`src/rtl/kbd_matrix_queue.sv`:
```
// kbd_matrix_queue: turns PS/2 key events into an active-low COLS x ROWS key
// matrix. Mapped events are buffered in a FIFO and applied one at a time.
// Each applied event stays in effect for at least HOLD_CYCLES clocks, so the
// CPU scan cannot miss a fast press/release pair.
// Optional build macro: KBD_REPEAT_FILTER_EN drops typematic repeat presses
// before they reach the queue.
module kbd_matrix_queue #(
    parameter int COLS        = 15,
    parameter int ROWS        = 5,
    parameter int FIFO_DEPTH  = 8,
    parameter int HOLD_CYCLES = 100000,
    localparam int COL_W = (COLS > 1) ? $clog2(COLS) : 1,
    localparam int ROW_W = (ROWS > 1) ? $clog2(ROWS) : 1,
    localparam int LVL_W = $clog2(FIFO_DEPTH) + 1
) (
    input  logic             clk,
    input  logic             reset,
    input  logic [10:0]      ps2_key,
    input  logic [COL_W-1:0] column,
    output logic [ROWS-1:0]  row,
    output logic [8:0]       map_code,
    input  logic             map_valid,
    input  logic [COL_W-1:0] map_col,
    input  logic [ROW_W-1:0] map_row,
    output logic [LVL_W-1:0] fifo_level,
    output logic             overflow,
    output logic             busy
);

    localparam int PTR_W  = $clog2(FIFO_DEPTH);
    localparam int HOLD_W = (HOLD_CYCLES > 1) ? $clog2(HOLD_CYCLES) : 1;
    localparam int ENT_W  = 1 + COL_W + ROW_W;

    typedef enum logic {IDLE, HOLD} state_t;

    state_t             state, state_nxt;
    logic               strobe_q;
    logic               evt, col_ok, row_ok, repeat_hit;
    logic               push_req, push, pop, drop;
    logic               fifo_empty, fifo_full;
    logic [ENT_W-1:0]   fifo_mem [FIFO_DEPTH];
    logic [PTR_W-1:0]   wr_ptr, rd_ptr;
    logic [LVL_W-1:0]   level_q, level_nxt;
    logic [HOLD_W-1:0]  hold_cnt;
    logic               hold_done;
    logic               vld_p1;
    logic [ENT_W-1:0]   ent_p1;
    logic               ent_press_p1;
    logic [COL_W-1:0]   ent_col_p1;
    logic [ROW_W-1:0]   ent_row_p1;
    logic [ROWS-1:0]    matrix [COLS];

    assign map_code   = {ps2_key[8], ps2_key[7:0]};
    assign evt        = ps2_key[10] ^ strobe_q;
    assign col_ok     = int'(map_col) < COLS;
    assign row_ok     = int'(map_row) < ROWS;
    assign fifo_empty = (level_q == '0);
    assign fifo_full  = (level_q == LVL_W'(FIFO_DEPTH));
    assign hold_done  = (hold_cnt == '0);

    assign push_req  = evt && map_valid && col_ok && row_ok && !repeat_hit;
    // A full queue still accepts when the head leaves in the same cycle.
    assign push      = push_req && (!fifo_full || pop);
    assign drop      = push_req && fifo_full && !pop;
    assign level_nxt = level_q + LVL_W'(push) - LVL_W'(pop);

`ifdef KBD_REPEAT_FILTER_EN
    // Pressed state as it will be once every queued event has been applied.
    logic [ROWS-1:0] shadow [COLS];

    // Flag a press whose target key is already (or about to be) held.
    always_comb begin
        repeat_hit = 1'b0;
        for (int c = 0; c < COLS; c++) begin
            for (int r = 0; r < ROWS; r++) begin
                if (map_col == COL_W'(c) && map_row == ROW_W'(r) &&
                    ps2_key[9] && shadow[c][r]) begin
                    repeat_hit = 1'b1;
                end
            end
        end
    end

    // Track pressed state at push time so pending entries are accounted for.
    always_ff @(posedge clk) begin
        if (reset) begin
            for (int c = 0; c < COLS; c++) shadow[c] <= '0;
        end else if (push) begin
            for (int c = 0; c < COLS; c++) begin
                for (int r = 0; r < ROWS; r++) begin
                    if (map_col == COL_W'(c) && map_row == ROW_W'(r)) begin
                        shadow[c][r] <= ps2_key[9];
                    end
                end
            end
        end
    end
`else
    assign repeat_hit = 1'b0;
`endif

    // Strobe copy; loading it during reset suppresses a spurious first event.
    always_ff @(posedge clk) begin
        strobe_q <= ps2_key[10];
    end

    // Queue storage; contents need no reset because level_q gates them.
    always_ff @(posedge clk) begin
        if (push) fifo_mem[wr_ptr] <= {ps2_key[9], map_col, map_row};
    end

    // Queue pointers, level and the sticky/busy status flags.
    always_ff @(posedge clk) begin
        if (reset) begin
            wr_ptr   <= '0;
            rd_ptr   <= '0;
            level_q  <= '0;
            overflow <= 1'b0;
            busy     <= 1'b0;
        end else begin
            if (push) wr_ptr <= wr_ptr + PTR_W'(1);
            if (pop)  rd_ptr <= rd_ptr + PTR_W'(1);
            level_q <= level_nxt;
            if (drop) overflow <= 1'b1;
            busy <= (level_nxt != '0) || (state_nxt == HOLD);
        end
    end

    assign fifo_level = level_q;

    // FSM state register.
    always_ff @(posedge clk) begin
        if (reset) state <= IDLE;
        else       state <= state_nxt;
    end

    // FSM next state: stay in HOLD back-to-back while the queue has work.
    always_comb begin
        state_nxt = state;
        case (state)
            IDLE: if (!fifo_empty) state_nxt = HOLD;
            HOLD: if (hold_done && fifo_empty) state_nxt = IDLE;
            default: state_nxt = IDLE;
        endcase
    end

    // FSM outputs: pop when idle, or right as the previous hold expires.
    always_comb begin
        pop = 1'b0;
        case (state)
            IDLE:    pop = !fifo_empty;
            HOLD:    pop = hold_done && !fifo_empty;
            default: pop = 1'b0;
        endcase
    end

    // Hold timer: reloaded on every pop, counts down to zero in HOLD.
    always_ff @(posedge clk) begin
        if (reset) begin
            hold_cnt <= '0;
        end else if (pop) begin
            hold_cnt <= HOLD_W'(HOLD_CYCLES - 1);
        end else if (state == HOLD && !hold_done) begin
            hold_cnt <= hold_cnt - HOLD_W'(1);
        end
    end

    // Popped entry valid flag; one cycle between pop and matrix update.
    always_ff @(posedge clk) begin
        if (reset) vld_p1 <= 1'b0;
        else       vld_p1 <= pop;
    end

    // Popped entry payload.
    always_ff @(posedge clk) begin
        if (pop) ent_p1 <= fifo_mem[rd_ptr];
    end

    assign {ent_press_p1, ent_col_p1, ent_row_p1} = ent_p1;

    // Key matrix: active-low, the last applied event for a bit wins.
    always_ff @(posedge clk) begin
        if (reset) begin
            for (int c = 0; c < COLS; c++) matrix[c] <= '1;
        end else if (vld_p1) begin
            for (int c = 0; c < COLS; c++) begin
                for (int r = 0; r < ROWS; r++) begin
                    if (ent_col_p1 == COL_W'(c) && ent_row_p1 == ROW_W'(r)) begin
                        matrix[c][r] <= ~ent_press_p1;
                    end
                end
            end
        end
    end

    // Column read; an out-of-range column reads as all keys released.
    always_comb begin
        row = '1;
        for (int c = 0; c < COLS; c++) begin
            if (column == COL_W'(c)) row = matrix[c];
        end
    end

endmodule

```
`config.mk`:
```
export PLATFORM = asap7
export DESIGN_NAME = kbd_matrix_queue
export DESIGN_NICKNAME = d
export VERILOG_FILES = /design/src/rtl/kbd_matrix_queue.sv
export SDC_FILE = /design/constraint.sdc
export NUM_CORES = 1
export LEC_CHECK = 0
export BUFFER_PORTS_ARGS = -buffer_cell BUFx2_ASAP7_75t_R
export CAP_MARGIN = 20
export CELL_PAD_IN_SITES_DETAIL_PLACEMENT = 0
export CELL_PAD_IN_SITES_GLOBAL_PLACEMENT = 1
export CORE_ASPECT_RATIO = 1.1
export CORE_MARGIN = 1.5
export CORE_UTILIZATION = 50
export CORNER = WC
export DETAILED_ROUTE_END_ITERATION = 8
export MAX_ROUTING_LAYER = M5
export PLACE_DENSITY = 0.84
export SETUP_SLACK_MARGIN = 30.0
export SYNTH_ARGS = -nofsm -noshare
export SYNTH_HDL_FRONTEND = slang
export SYNTH_SLANG_ARGS = --single-unit
```
`constraint.sdc`:
```
# times in ps, capacitances in fF
create_clock -name clk -period 1180 [get_ports clk]
set_input_delay 118 -clock clk [delete_from_list [all_inputs] [get_ports clk]]
set_output_delay 118 -clock clk [all_outputs]
set_load 1 [all_outputs]
```
After elaboration in Yosys (flattened, before gate mapping)
Memory sizes are Yosys's and may differ from the RTL's. A register that Yosys moved wholly into a read port is not among the register bits.
Index checks and enable logic that the tools add are counted.
{ "totals": {"regBits": 32, "ramBits": 139, "out_inout_bits": 20, "mem_count": 2} }
{ "classes": {"n_addsub": 5, "magnitude_cmp": 2, "n_eq_ne": 33, "muxes": 400, "n_bitwise": 78, "reduce_logical": 98} }
{ "mem_list": {"columns": ["name", "depth", "width", "read_ports", "rd_ports_with_merged_regs", "write_ports", "line_no", "source"], "rows": [
  ["matrix", 15, 5, 15, 0, 15, "51", "logic [ROWS-1:0] matrix [COLS];"],
  ["fifo_mem", 8, 8, 1, 1, 1, "41", "logic [ENT_W-1:0] fifo_mem [FIFO_DEPTH];"]
]} }
{ "ops": {"columns": ["cell", "count"], "rows": [
  ["1-bit 2-to-1 mux", 381],
  ["1-bit logical AND", 84],
  ["5-bit 2-to-1 mux", 15],
  ["1-bit OR", 75],
  ["4-bit equality test, second input constant", 15],
  ["17-bit 2-to-1 mux", 2],
  ["4-bit by 3-bit equality test with 1-bit output, second input constant", 8],
  ["17-bit logical NOT", 1],
  ["17-bit by 1-bit subtractor with 17-bit output, second input constant", 1],
  ["4-bit by 2-bit equality test with 1-bit output, second input constant", 4],
  ["4-bit logical NOT", 3],
  ["4-bit by 1-bit equality test with 1-bit output, second input constant", 2],
  ["3-bit by 1-bit adder with 3-bit output, second input constant", 2],
  ["3-bit by 2-bit equality test with 1-bit output, second input constant", 2],
  ["4-bit by 1-bit adder with 4-bit output", 1],
  ["1-bit logical NOT", 4],
  ["4-bit < comparator, second input constant", 1],
  ["1-bit case mux with 2 select lines", 2],
  ["4-bit nonzero test", 1],
  ["4-bit by 1-bit subtractor with 4-bit output", 1],
  ["3-bit by 1-bit equality test with 1-bit output, second input constant", 1],
  ["3-bit equality test, second input constant", 1],
  ["3-bit logical NOT", 1],
  ["3-bit < comparator, second input constant", 1],
  ["5 further kinds", 7]
]} }

Depth between registers and ports, before layout
Gate-level depths: netlist of the first run.
{ "logic_depth": {"ltp_word": 16, "mapped_depth": 11, "mapped_depth_nobuf": 9} }

Worst setup path before layout of the first run
OpenSTA, ideal clock, no wires.
{ "synth_timing": {"path_type": "flip-flop to flip-flop", "startpoint": "register hold_cnt[5]", "endpoint": "register level_q[2], in the netlist fifo_level[2]", "setup_time_ps": 28.1, "arrival_ps": 549.6, "required_ps": 1151.9, "slack_ps": 602.2, "stages_incl_launch_ff": 12, "n_path_buf": 3, "synth_period_minus_slack_ps": 577.8, "path_cell_list": "DFFHQNx1 AND5x2 AND4x1 BUFx6f OAI21x1 BUFx2 BUFx2 NOR2x1 FAx1 XNOR2x2 XNOR2x2 AND2x2"} }
{ "synth_via": {"elab_chain_cells": 7} }
{ "synth_lines": {"columns": ["element", "line_no", "source"], "rows": [
  ["start, declared", "44", "logic [HOLD_W-1:0] hold_cnt;"],
  ["start signal, assigned", "162", "hold_cnt <= HOLD_W'(HOLD_CYCLES - 1);"],
  ["start signal, assigned", "164", "hold_cnt <= hold_cnt - HOLD_W'(1);"],
  ["17-bit logical NOT *", "59", "assign hold_done = (hold_cnt == '0);"],
  ["1-bit logical AND *", "152", "HOLD: pop = hold_done && !fifo_empty;"],
  ["1-bit case mux with 2 select lines *", "150", "case (state)"],
  ["1-bit logical OR", "63", "assign push = push_req && (!fifo_full || pop);"],
  ["1-bit logical AND", "63", null],
  ["4-bit by 1-bit adder with 4-bit output", "65", "assign level_nxt = level_q + LVL_W'(push) - LVL_W'(pop);"],
  ["4-bit by 1-bit subtractor with 4-bit output *", "65", null],
  ["end signal, assigned", "123", "level_q <= level_nxt;"],
  ["end, declared", "43", "logic [LVL_W-1:0] level_q, level_nxt;"]
]} }
Every way passes the cells marked *; elsewhere a longest branch is shown, timed or not.
A chain may end at the register's enable or synchronous reset.

Worst setup path in the final report of the first run
{ "layout_timing": {"startpoint": "input column[1]", "endpoint": "output row[4]"} }
{ "layout_via": {"elab_chain_cells": 16} }
{ "layout_lines": {"columns": ["element", "line_no", "source"], "rows": [
  ["start, declared", "19", "input logic [COL_W-1:0] column,"],
  ["4-bit logical NOT", "200", "if (column == COL_W'(c)) row = matrix[c];"],
  ["5-bit 2-to-1 mux (14 in a row)", "200", null],
  ["5-bit 2-to-1 mux *", "200", null],
  ["end, declared", "20", "output logic [ROWS-1:0] row,"]
]} }
Marked as above.

==> flow_metrics.py, run 1 <==
metrics = {
    "clocking": {
        "h-tree-depth": 4,
        "clockRootBuffer": "BUFx4",
        "cts.clk_slew.worst_paths_ps": 29,
        "cts_buffer_depth": 2,
        "numCtsBuffers": 17,
        "cts_resized": 0,
        "cts_tree": "built",
        "cts_sinks": 179,
        "clk_latency_ps": 130,
    },
    "die": {
        "die_h_um": 20.5,
        "core_um2": 274,
        "start_util_pct": 50.8,
        "die_x_um": 18.9,
        "pin_count": 45,
        "num_rows": 64,
        "die-area_um2": 388,
    },
    "finish": {
        "final_util_pct": 52.7,
        "final_cell_mix": "DFFHQNx1 (177), INVx1 (129), OR3x1 (105)",
        "final_area_um2": 144,
        "layout-drive-gt1-share_pct": 30.4,
        "area_growth_syn_to_layout_pct": 3.68,
        "final_common_cell": "DFFHQNx1",
        "num_antenna_cells": 0,
        "nets": 1094,
    },
    "hold_path": {
        "min_path_type": "in -> reg",
        "holdPathStages": 2,
    },
    "timing": {
        "tns_ps": 0,
        "fin_skew_ps": 10.4,
        "min_period_over_period_pct": 59.2,
        "grt_setup_unrepaired": "false",
        "min_period_ps": 698,
        "hold_viol": 0,
        "slew_violations": 0,
        "setup_violations": 0,
        "slew-limit-headroom_pct": 22.9,
        "worstMarginPinSlew_ps": 247,
        "max_freq_ghz": 1.43,
    },
    "power": {
        "powerDensity_nw_per_um2": 3330,
        "p_clk_share_pct": 28.6,
        "switching_share_pct": 34.0,
        "netSwitchingPower_uw": 163,
        "seqPwrFrac_pct": 41.6,
        "p_int_uw": 316,
        "p_leak_nw": 1760,
        "pwr-share-comb_pct": 29.7,
        "peakVddDrop_v": 0.00118,
    },
    "synth": {
        "ys_seq_area_share_pct": 37.5,
        "ys_seq_elements": 179,
        "avgSynthCellArea_um2": 0.124,
        "async_flop_share_pct": 0,
        "yosys_warnings": 2,
        "yosysTopAreaCell": "DFFHQNx1",
        "synth_top_area_share_pct": 37.5,
        "synth_ff_type": "DFFHQNx1",
        "synth_area_leaders": "DFFHQNx1 (37%), OA211x2 (7.5%), OR3x1 (6.6%)",
        "yosys.cell_types.count": 37,
        "synthesis.nets": 1151,
        "syn_area_um2": 139,
        "synthCells": 1125,
    },
    "route": {
        "first_pass_iters": 4,
        "wl_per_cell_um": 2.13,
        "vias_per_cell": 7.45,
        "drc": 0,
        "num_vias": 9012,
        "ant_nets": 0,
        "drtIter0Drc": 243,
        "drt-total-wl_um": 2580,
    },
    "place": {
        "gp_congestion": 0.600,
        "place_hpwl_um": 1760,
        "portBuffers": 26,
        "place_area_um2": 136,
    },
    "outcome": {
        "status": "complete, no violations",
    },
    "setup_path": {
        "r2r_slack_ps": 585,
        "critical_path.endpoint_type": "output port",
        "crit_start": "column[1]",
        "critical_path_class": "in -> out",
        "worst_setup_path_start_kind": "input port",
        "crit_end": "row[4]",
        "cp_max_fo": 14,
        "cp_data_arrival_time_ps": 580,
        "reg2reg_depth": 9,
        "r2r-start": "hold_cnt[2]",
        "r2r_end": "fifo_level[2]",
        "required_ps": 1062,
    },
    "global_route": {
        "grt.total_usage_pct": 10.4,
        "grt_pass1_wl_um": 4050,
        "grt_pass1_vias": 8037,
        "grt_max_degree": 46,
        "grt.overflow.total": 0,
    },
    "flow_run": {
        "cap_viol_max_count": 0,
    },
}
## stage by stage
step	setup WS [ps]	std cells	hold WS [ps]	power, mW
3_5_place_dp	491	1176	85.6	0.348
5_1_grt	471	1209	13.1	0.496
3_3_place_gp	496	1176	84.5	0.347
6_report	482	1209	20.5	0.481
2_1_floorplan	602	1125	78.6	0.340
4_1_cts	491	1209	17.3	0.482
## metal layers
layer	GRT usage, %	wire length [um]
M7	-	0
M6	-	0
M5	2.34	78
M4	1.45	142
M3	16.7	1300
M2	18.2	1060
## power by group through the flow
| stage | sequential, mW | clock, mW | combinational [mW] |
|---|---|---|---|
| after floorplan | 0.191 | 0 | 0.149 |
| after CTS | 0.200 | 0.139 | 0.143 |
| final | 0.200 | 0.138 | 0.143 |
| after global placement | 0.205 | 0 | 0.142 |
| after global routing | 0.202 | 0.144 | 0.150 |
| after detailed placement | 0.205 | 0 | 0.143 |
## synthesized netlist by cell type (4+ instances only)
master,n
DFFHQNx1,179
INVx1,130
OR3x1,105
AND2x2,94
BUFx2,92
OA211x2,89
AO21x1,88
NAND2x1,64
OAI21x1,50
NOR2x1,41
OA21x2,40
AND3x1,22
AOI21x1,16
BUFx6f,16
AO22x1,12
XNOR2x2,12
OR4x1,10
OR2x2,9
AND4x1,7
AO221x1,6
OR5x1,6
AND5x2,5
AO32x1,5
AOI211x1,4
## kinds of logic (layout without fill, tap and decap cells)
logic type	Yosys count	after routing	share of synthesized area (%)
AO/OA/AOI/OAI	319	319	25.3
AND/OR/NAND/NOR	371	371	24.7
flip-flops	179	179	37.5
XOR/XNOR	14	14	1.61
adder cells (fa/ha/maj)	1	1	0.147
buffers and inverters	241	197	10.7
## flip-flops by register name (all words and copies together) (netlist names)
signal and flops:
wr_ptr 3, hold_cnt 17, fifo_level 4, strobe_q 1, state 1, vld_p1 1, overflow 1, matrix 75
ent_p1 8, fifo_mem 64, rd_ptr 3, busy 1
## what timing repair did
| item | 4_1_cts | 5_1_grt |
|---|---|---|
| endpoints found under the hold margin | 1 | 0 |
| hold buffers | 1 | 0 |
| setup buffers | 0 | 0 |
## critical path, stage by stage
cell    delay [ps]
BUFx2           47
INVx1          109
AND2x2          70
AND3x1          89
AO21x1          47
AO31x2          36
AO22x1          31
BUFx2           29
## final cells by class
| class | instances | area [um^2] |
|---|---|---|
| sequential | 179 | 52.2 |
| timing repair buffer | 34 | 2.48 |
| tap | 128 | 3.73 |
| fill | 1377 | 130 |
| inverter | 131 | 5.76 |
| clock buffer | 20 | 4.68 |
| multi-input combinational | 705 | 72.2 |
| clock inverter | 12 | 3.40 |
## worst min path at each step
stage                           start   endpoint  slack [ps]
after detailed placement    ent_p1[2]  ent_p1[2]          86
after floorplan             ent_p1[2]  ent_p1[2]          79
final                     ps2_key[10]   strobe_q          20
after CTS                 ps2_key[10]   strobe_q          17
after global placement      ent_p1[2]  ent_p1[2]          85
after global routing      ps2_key[10]   strobe_q          13
Power figures use the tool's default switching activity.
==> run 2: changes to the inputs <==
--- a/config.mk
+++ b/config.mk
@@ -11,11 +11,11 @@
 export CELL_PAD_IN_SITES_GLOBAL_PLACEMENT = 1
 export CORE_ASPECT_RATIO = 1.1
 export CORE_MARGIN = 1.5
-export CORE_UTILIZATION = 50
+export CORE_UTILIZATION = 49
 export CORNER = WC
 export DETAILED_ROUTE_END_ITERATION = 8
 export MAX_ROUTING_LAYER = M5
-export PLACE_DENSITY = 0.84
+export PLACE_DENSITY = 0.82
 export SETUP_SLACK_MARGIN = 30.0
 export SYNTH_ARGS = -nofsm -noshare
 export SYNTH_HDL_FRONTEND = slang
==> constraint.sdc (replaced) <==
# times in ps, capacitances in fF
create_clock -name clk -period 700 [get_ports clk]
set_input_delay 70 -clock clk [delete_from_list [all_inputs] [get_ports clk]]
set_output_delay 70 -clock clk [all_outputs]
set_load 1 [all_outputs]
==> flow_metrics.py, run 2 (synthesis gave the netlist of run 1 again) <==
metrics = {
    "setup_path": {
        "cp_data_arrival_time_ps": 701,
        "worst_setup_path_start_kind": "flop",
        "max_stage_delay_ps": 102,
        "cp_slowest_cell": "DFFHQNx1",
        "cp_max_fo": 6,
        "path_cells": "AND5x1 -> AND4x1 -> OR2x2 -> AO32x1 -> NAND2x1 -> FAx1 -> XNOR2x2 -> XNOR2x2 -> AND2x2",
        "path_common_cell": "XNOR2x2",
        "critical_path_class": "reg -> reg",
        "critical_path.endpoint_type": "flop",
        "reg2reg_depth": 9,
        "required_ps": 804,
    },
    "outcome": {
        "status": "complete, no violations",
    },
    "power": {
        "p_int_uw": 512,
        "p_leak_nw": 1760,
        "powerDensity_nw_per_um2": 5460,
        "pwr-share-comb_pct": 30.9,
        "p_clk_share_pct": 26.3,
        "seqPwrFrac_pct": 42.8,
        "switching_share_pct": 34.7,
        "netSwitchingPower_uw": 274,
        "peakVddDrop_v": 0.00222,
    },
    "timing": {
        "max_freq_ghz": 1.68,
        "min_period_ps": 596,
        "worstMarginPinSlew_ps": 236,
        "fin_skew_ps": 9.29,
        "grt_setup_unrepaired": "false",
        "slew_violations": 0,
        "slew-limit-headroom_pct": 26.2,
        "min_period_over_period_pct": 85.2,
        "hold_viol": 0,
        "setup_violations": 0,
        "tns_ps": 0,
    },
    "route": {
        "drt-total-wl_um": 2560,
        "drtIter0Drc": 212,
        "dr_wl_m4_um": 133,
        "dr_wl_m3_um": 1320,
        "drc": 0,
        "first_pass_iters": 4,
        "wl_per_cell_um": 2.10,
        "num_vias": 9034,
        "vias_per_cell": 7.39,
        "m2_length_um": 1070,
        "ant_nets": 0,
    },
    "die": {
        "die_h_um": 20.7,
        "pin_count": 45,
        "die_x_um": 19.1,
        "num_rows": 65,
        "core_um2": 281,
        "die-area_um2": 395,
        "start_util_pct": 49.5,
    },
    "finish": {
        "largestRegisters": "matrix (75), fifo_mem (64), hold_cnt (17)",
        "largest_reg_flops": 75,
        "fillers": 1460,
        "layout-drive-gt1-share_pct": 31.1,
        "area_growth_syn_to_layout_pct": 3.47,
        "max_flop_register": "matrix",
        "final_cell_mix": "DFFHQNx1 (177), INVx1 (129), OR3x1 (105)",
        "num_antenna_cells": 0,
        "final_common_cell": "DFFHQNx1",
        "nets": 1105,
        "fin_cells": 1222,
    },
    "global_route": {
        "grt_max_degree": 52,
        "grt_pass1_vias": 8220,
        "grt_pass1_wl_um": 4100,
        "grt.total_usage_pct": 10.2,
        "grt.overflow.total": 0,
    },
    "place": {
        "portBuffers": 26,
        "gp_congestion": 0.616,
        "dp_cells": 1178,
        "place_hpwl_um": 1710,
    },
    "clocking": {
        "cts_sinks": 179,
        "h-tree-depth": 4,
        "cts_buffer_depth": 2,
        "clockRootBuffer": "BUFx4",
        "numCtsBuffers": 17,
        "cts.clk_slew.worst_paths_ps": 30,
        "cts_tree": "built",
        "cts_setup_buffers": 0,
        "clk_latency_ps": 129,
    },
    "flow_run": {
        "cap_viol_max_count": 0,
    },
    "hold_path": {
        "holdPathStages": 3,
        "min_path_type": "in -> reg",
    },
}
==> run 2: changes by cell type in the layout (fill, tap and decap cells not counted) <==
cell	change
CKINVDCx8	-1
BUFx2	+7
BUFx24	-2
CKINVDCx6p67	-1
BUFx3	+4
CKINVDCx9p33	-1
INVx6	+2
INVx3	+1
CKINVDCx5p33	+1
BUFx4f	+1
==> run 2: repair_timing <==
item | 4_1_cts | 5_1_grt
resized for setup | 0 | 0
hold buffers | 12 | 0
hold endpoints to repair | 65 | 0
setup endpoints to repair | 0 | 0
==> run 2: power by group through the flow <==
stage	combinational [mW]	sequential (mW)	clock [mW]
after global routing	0.256	0.340	0.217
final	0.244	0.337	0.207
after detailed placement	0.242	0.346	0
after CTS	0.244	0.337	0.209
after global placement	0.242	0.346	0
after floorplan	0.250	0.322	0
==> run 2: per-layer routing <==
layer / vias to the layer above / global-route usage, % / share of wire [%]
M7: - / - / 0
M6: 0 / - / 0
M5: 0 / 1.55 / 1.4
M4: 47 / 1.44 / 5.2
M3: 329 / 16.4 / 51
M2: 4940 / 18.4 / 42
M1: 3718 / - / -
==> run 2: worst paths after layout <==
path               start            end  slack [ps]
max          hold_cnt[1]  fifo_level[2]         104
min reg2reg    ent_p1[2]      ent_p1[2]          82
max reg2reg  hold_cnt[1]  fifo_level[2]         104
min                reset  matrix[1][13]          16
==> run 2: metrics by stage <==
step	setup WS (ps)	util (%)	hold WS, ps	instance area [um^2]	total power, mW
finish	104	51.2	15.7	144	0.788
floorplan	122	-	54.0	139	0.573
CTS	104	51.2	12.5	144	0.790
detailed placement	95.0	48.5	82.6	136	0.588
global route	85.9	51.2	8.99	144	0.813
global placement	103	48.5	81.9	136	0.587
==> run 2: worst max-delay path, delay by kind of cell, from the launching register on <==
| kind | cells | cell delay, ps |
|---|---|---|
| compound gates | 1 | 50 |
| fa+ha+maj | 1 | 37 |
| simple gates | 5 | 275 |
| xor+xnor | 2 | 107 |
| flops | 1 | 102 |
==> run 2: final cells by class <==
| type | count | area [um^2] | share of cell area [%] |
|---|---|---|---|
| Multi-Input combinational cell | 705 | 72.2 | 50.1 |
| Timing Repair Buffer | 45 | 3.34 | 2.32 |
| Clock inverter | 13 | 2.95 | 2.04 |
| Inverter | 131 | 5.76 | 4.00 |
| Tap cell | 130 | 3.79 | 2.63 |
| Sequential cell | 179 | 52.2 | 36.2 |
| Clock buffer | 19 | 3.92 | 2.72 |
==> run 3: changes to the inputs <==
--- a/config.mk
+++ b/config.mk
@@ -11,11 +11,11 @@
 export CELL_PAD_IN_SITES_GLOBAL_PLACEMENT = 1
 export CORE_ASPECT_RATIO = 1.1
 export CORE_MARGIN = 1.5
-export CORE_UTILIZATION = 49
+export CORE_UTILIZATION = 45
 export CORNER = WC
 export DETAILED_ROUTE_END_ITERATION = 8
 export MAX_ROUTING_LAYER = M5
-export PLACE_DENSITY = 0.82
+export PLACE_DENSITY = 0.8
 export SETUP_SLACK_MARGIN = 30.0
 export SYNTH_ARGS = -nofsm -noshare
 export SYNTH_HDL_FRONTEND = slang
==> constraint.sdc (replaced) <==
# times in ps, capacitances in fF
create_clock -name clk -period 505 [get_ports clk]
set_input_delay 50.5 -clock clk [delete_from_list [all_inputs] [get_ports clk]]
set_output_delay 50.5 -clock clk [all_outputs]
set_load 1 [all_outputs]
==> flow_metrics.py, run 3 (synthesis gave the netlist of run 1 again) <==
metrics = {
    "timing": {
        "min_period_over_period_pct": 101,
        "tns_ps": -10.5,
        "grt_setup_unrepaired": "true",
        "min_period_ps": 512,
        "fin_skew_ps": 8.54,
        "max_freq_ghz": 1.95,
        "hold_viol": 0,
        "slew-limit-headroom_pct": 21.9,
        "setup_violations": 2,
        "slew_violations": 0,
        "worst_slack_ps": -7.10,
        "worstMarginPinSlew_ps": 250,
    },
    "clocking": {
        "h-tree-depth": 4,
        "cts_buffer_depth": 2,
        "cts.clk_slew.worst_paths_ps": 26,
        "numCtsBuffers": 17,
        "clockRootBuffer": "BUFx4",
        "cts_sinks": 179,
        "cts_tree": "built",
        "clk_latency_ps": 128,
    },
    "die": {
        "start_util_pct": 46.0,
        "core_um2": 303,
        "num_rows": 67,
        "die_h_um": 21.5,
        "die-area_um2": 424,
        "pin_count": 45,
        "die_x_um": 19.8,
    },
    "setup_path": {
        "r2r_end": "fifo_level[2]",
        "reg2reg_depth": 10,
        "cpLargestDelayFamily": "simple AND/OR/NAND/NOR gates",
        "cp_slowest_cell": "DFFHQNx1",
        "r2r_slack_ps": -7,
        "path_cells": "AND5x1 -> AND4x2 -> BUFx3 -> OAI21x1 -> AO32x1 -> NAND2x1 -> FAx1 -> XNOR2x2 -> XNOR2x2 -> AND2x2",
        "path_common_cell": "XNOR2x2",
        "critical_path_class": "reg -> reg",
        "critical_path.endpoint_type": "flop",
        "required_ps": 624,
        "worst_setup_path_start_kind": "flop",
        "max_stage_delay_ps": 81,
        "r2r-start": "hold_cnt[3]",
        "path_buf_inv": 1,
        "cp_data_arrival_time_ps": 632,
        "cp_max_fo": 3,
    },
    "flow_run": {
        "cap_viol_max_count": 0,
    },
    "global_route": {
        "grt_pass1_vias": 8422,
        "grt_pass1_wl_um": 4190,
        "grt_max_degree": 55,
        "grt.total_usage_pct": 9.82,
        "grt.overflow.total": 0,
    },
    "route": {
        "wl_per_cell_um": 1.99,
        "dr_wl_m3_um": 1300,
        "dr_wl_m4_um": 120,
        "num_vias": 9252,
        "ant_nets": 0,
        "drt-total-wl_um": 2590,
        "top_layer_used": "M5",
        "drc": 0,
        "first_pass_iters": 4,
        "m2_length_um": 1120,
        "drtIter0Drc": 267,
        "vias_per_cell": 7.13,
    },
    "place": {
        "portBuffers": 26,
        "place_hpwl_um": 1820,
        "dp_cells": 1240,
        "gp_congestion": 0.603,
    },
    "finish": {
        "largestRegisters": "matrix (75), fifo_mem (64), hold_cnt (17)",
        "area_growth_syn_to_layout_pct": 8.91,
        "final_cell_mix": "DFFHQNx1 (177), INVx1 (128), OR3x1 (105)",
        "final_common_cell": "DFFHQNx1",
        "largest_reg_flops": 75,
        "fin_cells": 1297,
        "num_antenna_cells": 0,
        "fillers": 1514,
        "layout-drive-gt1-share_pct": 38.3,
        "max_flop_register": "matrix",
        "nets": 1176,
    },
    "hold_path": {
        "hp-start": "ps2_key[10]",
        "min_path_type": "in -> reg",
        "holdPathStages": 4,
        "holdPathEnd": "strobe_q",
    },
    "outcome": {
        "violations": "negative setup slack",
        "status": "complete, but fails checks",
    },
    "power": {
        "powerDensity_nw_per_um2": 7450,
        "p_leak_nw": 1950,
        "peakVddDrop_v": 0.00270,
    },
}
-- run 3: layer usage --
layer	vias to the layer above	track usage, %
M1	3860	-
M2	5051	17.8
M3	295	15.7
M4	46	1.43
M5	0	1.65
M6	0	-
M7	-	-
-- run 3: through the flow --
stage / worst slack [ps] / cell area, um^2 / power (mW) / util (%) / hold WS, ps
6_report: -7.10 / 152 / 1.13 / 50.1 / 8.55
3_3_place_gp: 1.39 / 142 / 0.840 / 46.8 / 63.3
2_1_floorplan: -35.8 / 140 / 0.798 / - / 34.5
5_1_grt: -25.1 / 152 / 1.17 / 50.1 / 1.84
4_1_cts: -14.0 / 150 / 1.13 / 49.5 / 1.91
3_5_place_dp: -0.799 / 142 / 0.842 / 46.8 / 63.5
-- run 3: worst max path at each step --
stage | startpoint | end | depth (start not counted)
2_1_floorplan | hold_cnt[5] | fifo_level[2] | 10
3_3_place_gp | hold_cnt[6] | fifo_level[2] | 10
3_5_place_dp | hold_cnt[16] | fifo_level[2] | 10
4_1_cts | matrix[1][17] | row[2] | 7
5_1_grt | matrix[1][17] | row[2] | 7
6_report | hold_cnt[3] | fifo_level[2] | 10
-- run 3: final cells by class --
class                           count  area (um^2)  share of cell area, %
Clock buffer                       25         5.07                   3.34
Clock inverter                      7        0.846                  0.557
Inverter                          131         5.77                   3.81
Multi-Input combinational cell    705         74.0                   48.8
Sequential cell                   179         52.2                   34.4
Tap cell                          134         3.91                   2.58
Timing Repair Buffer              116         9.89                   6.52
-- run 3: power breakdown --
part / internal [mW] / switching [mW] / leakage (nW)
sequential: 0.407 / 0.0396 / 575
combinational: 0.183 / 0.203 / 1260
clock: 0.169 / 0.126 / 115
-- run 3: tightest hold or removal path: cells and delay by family --
kind	cells	cell delay, ps
buf+inv	4	106
-- run 3: what timing repair did --
| item | 4_1_cts | 5_1_grt |
|---|---|---|
| pin swaps | 13 | 14 |
| hold buffers | 10 | 1 |
| endpoints found under the setup margin | 70 | 68 |
| gates cloned | 1 | 0 |
| setup buffers | 12 | 1 |
| resized for setup | 11 | 27 |
| endpoints found under the hold margin | 33 | 1 |
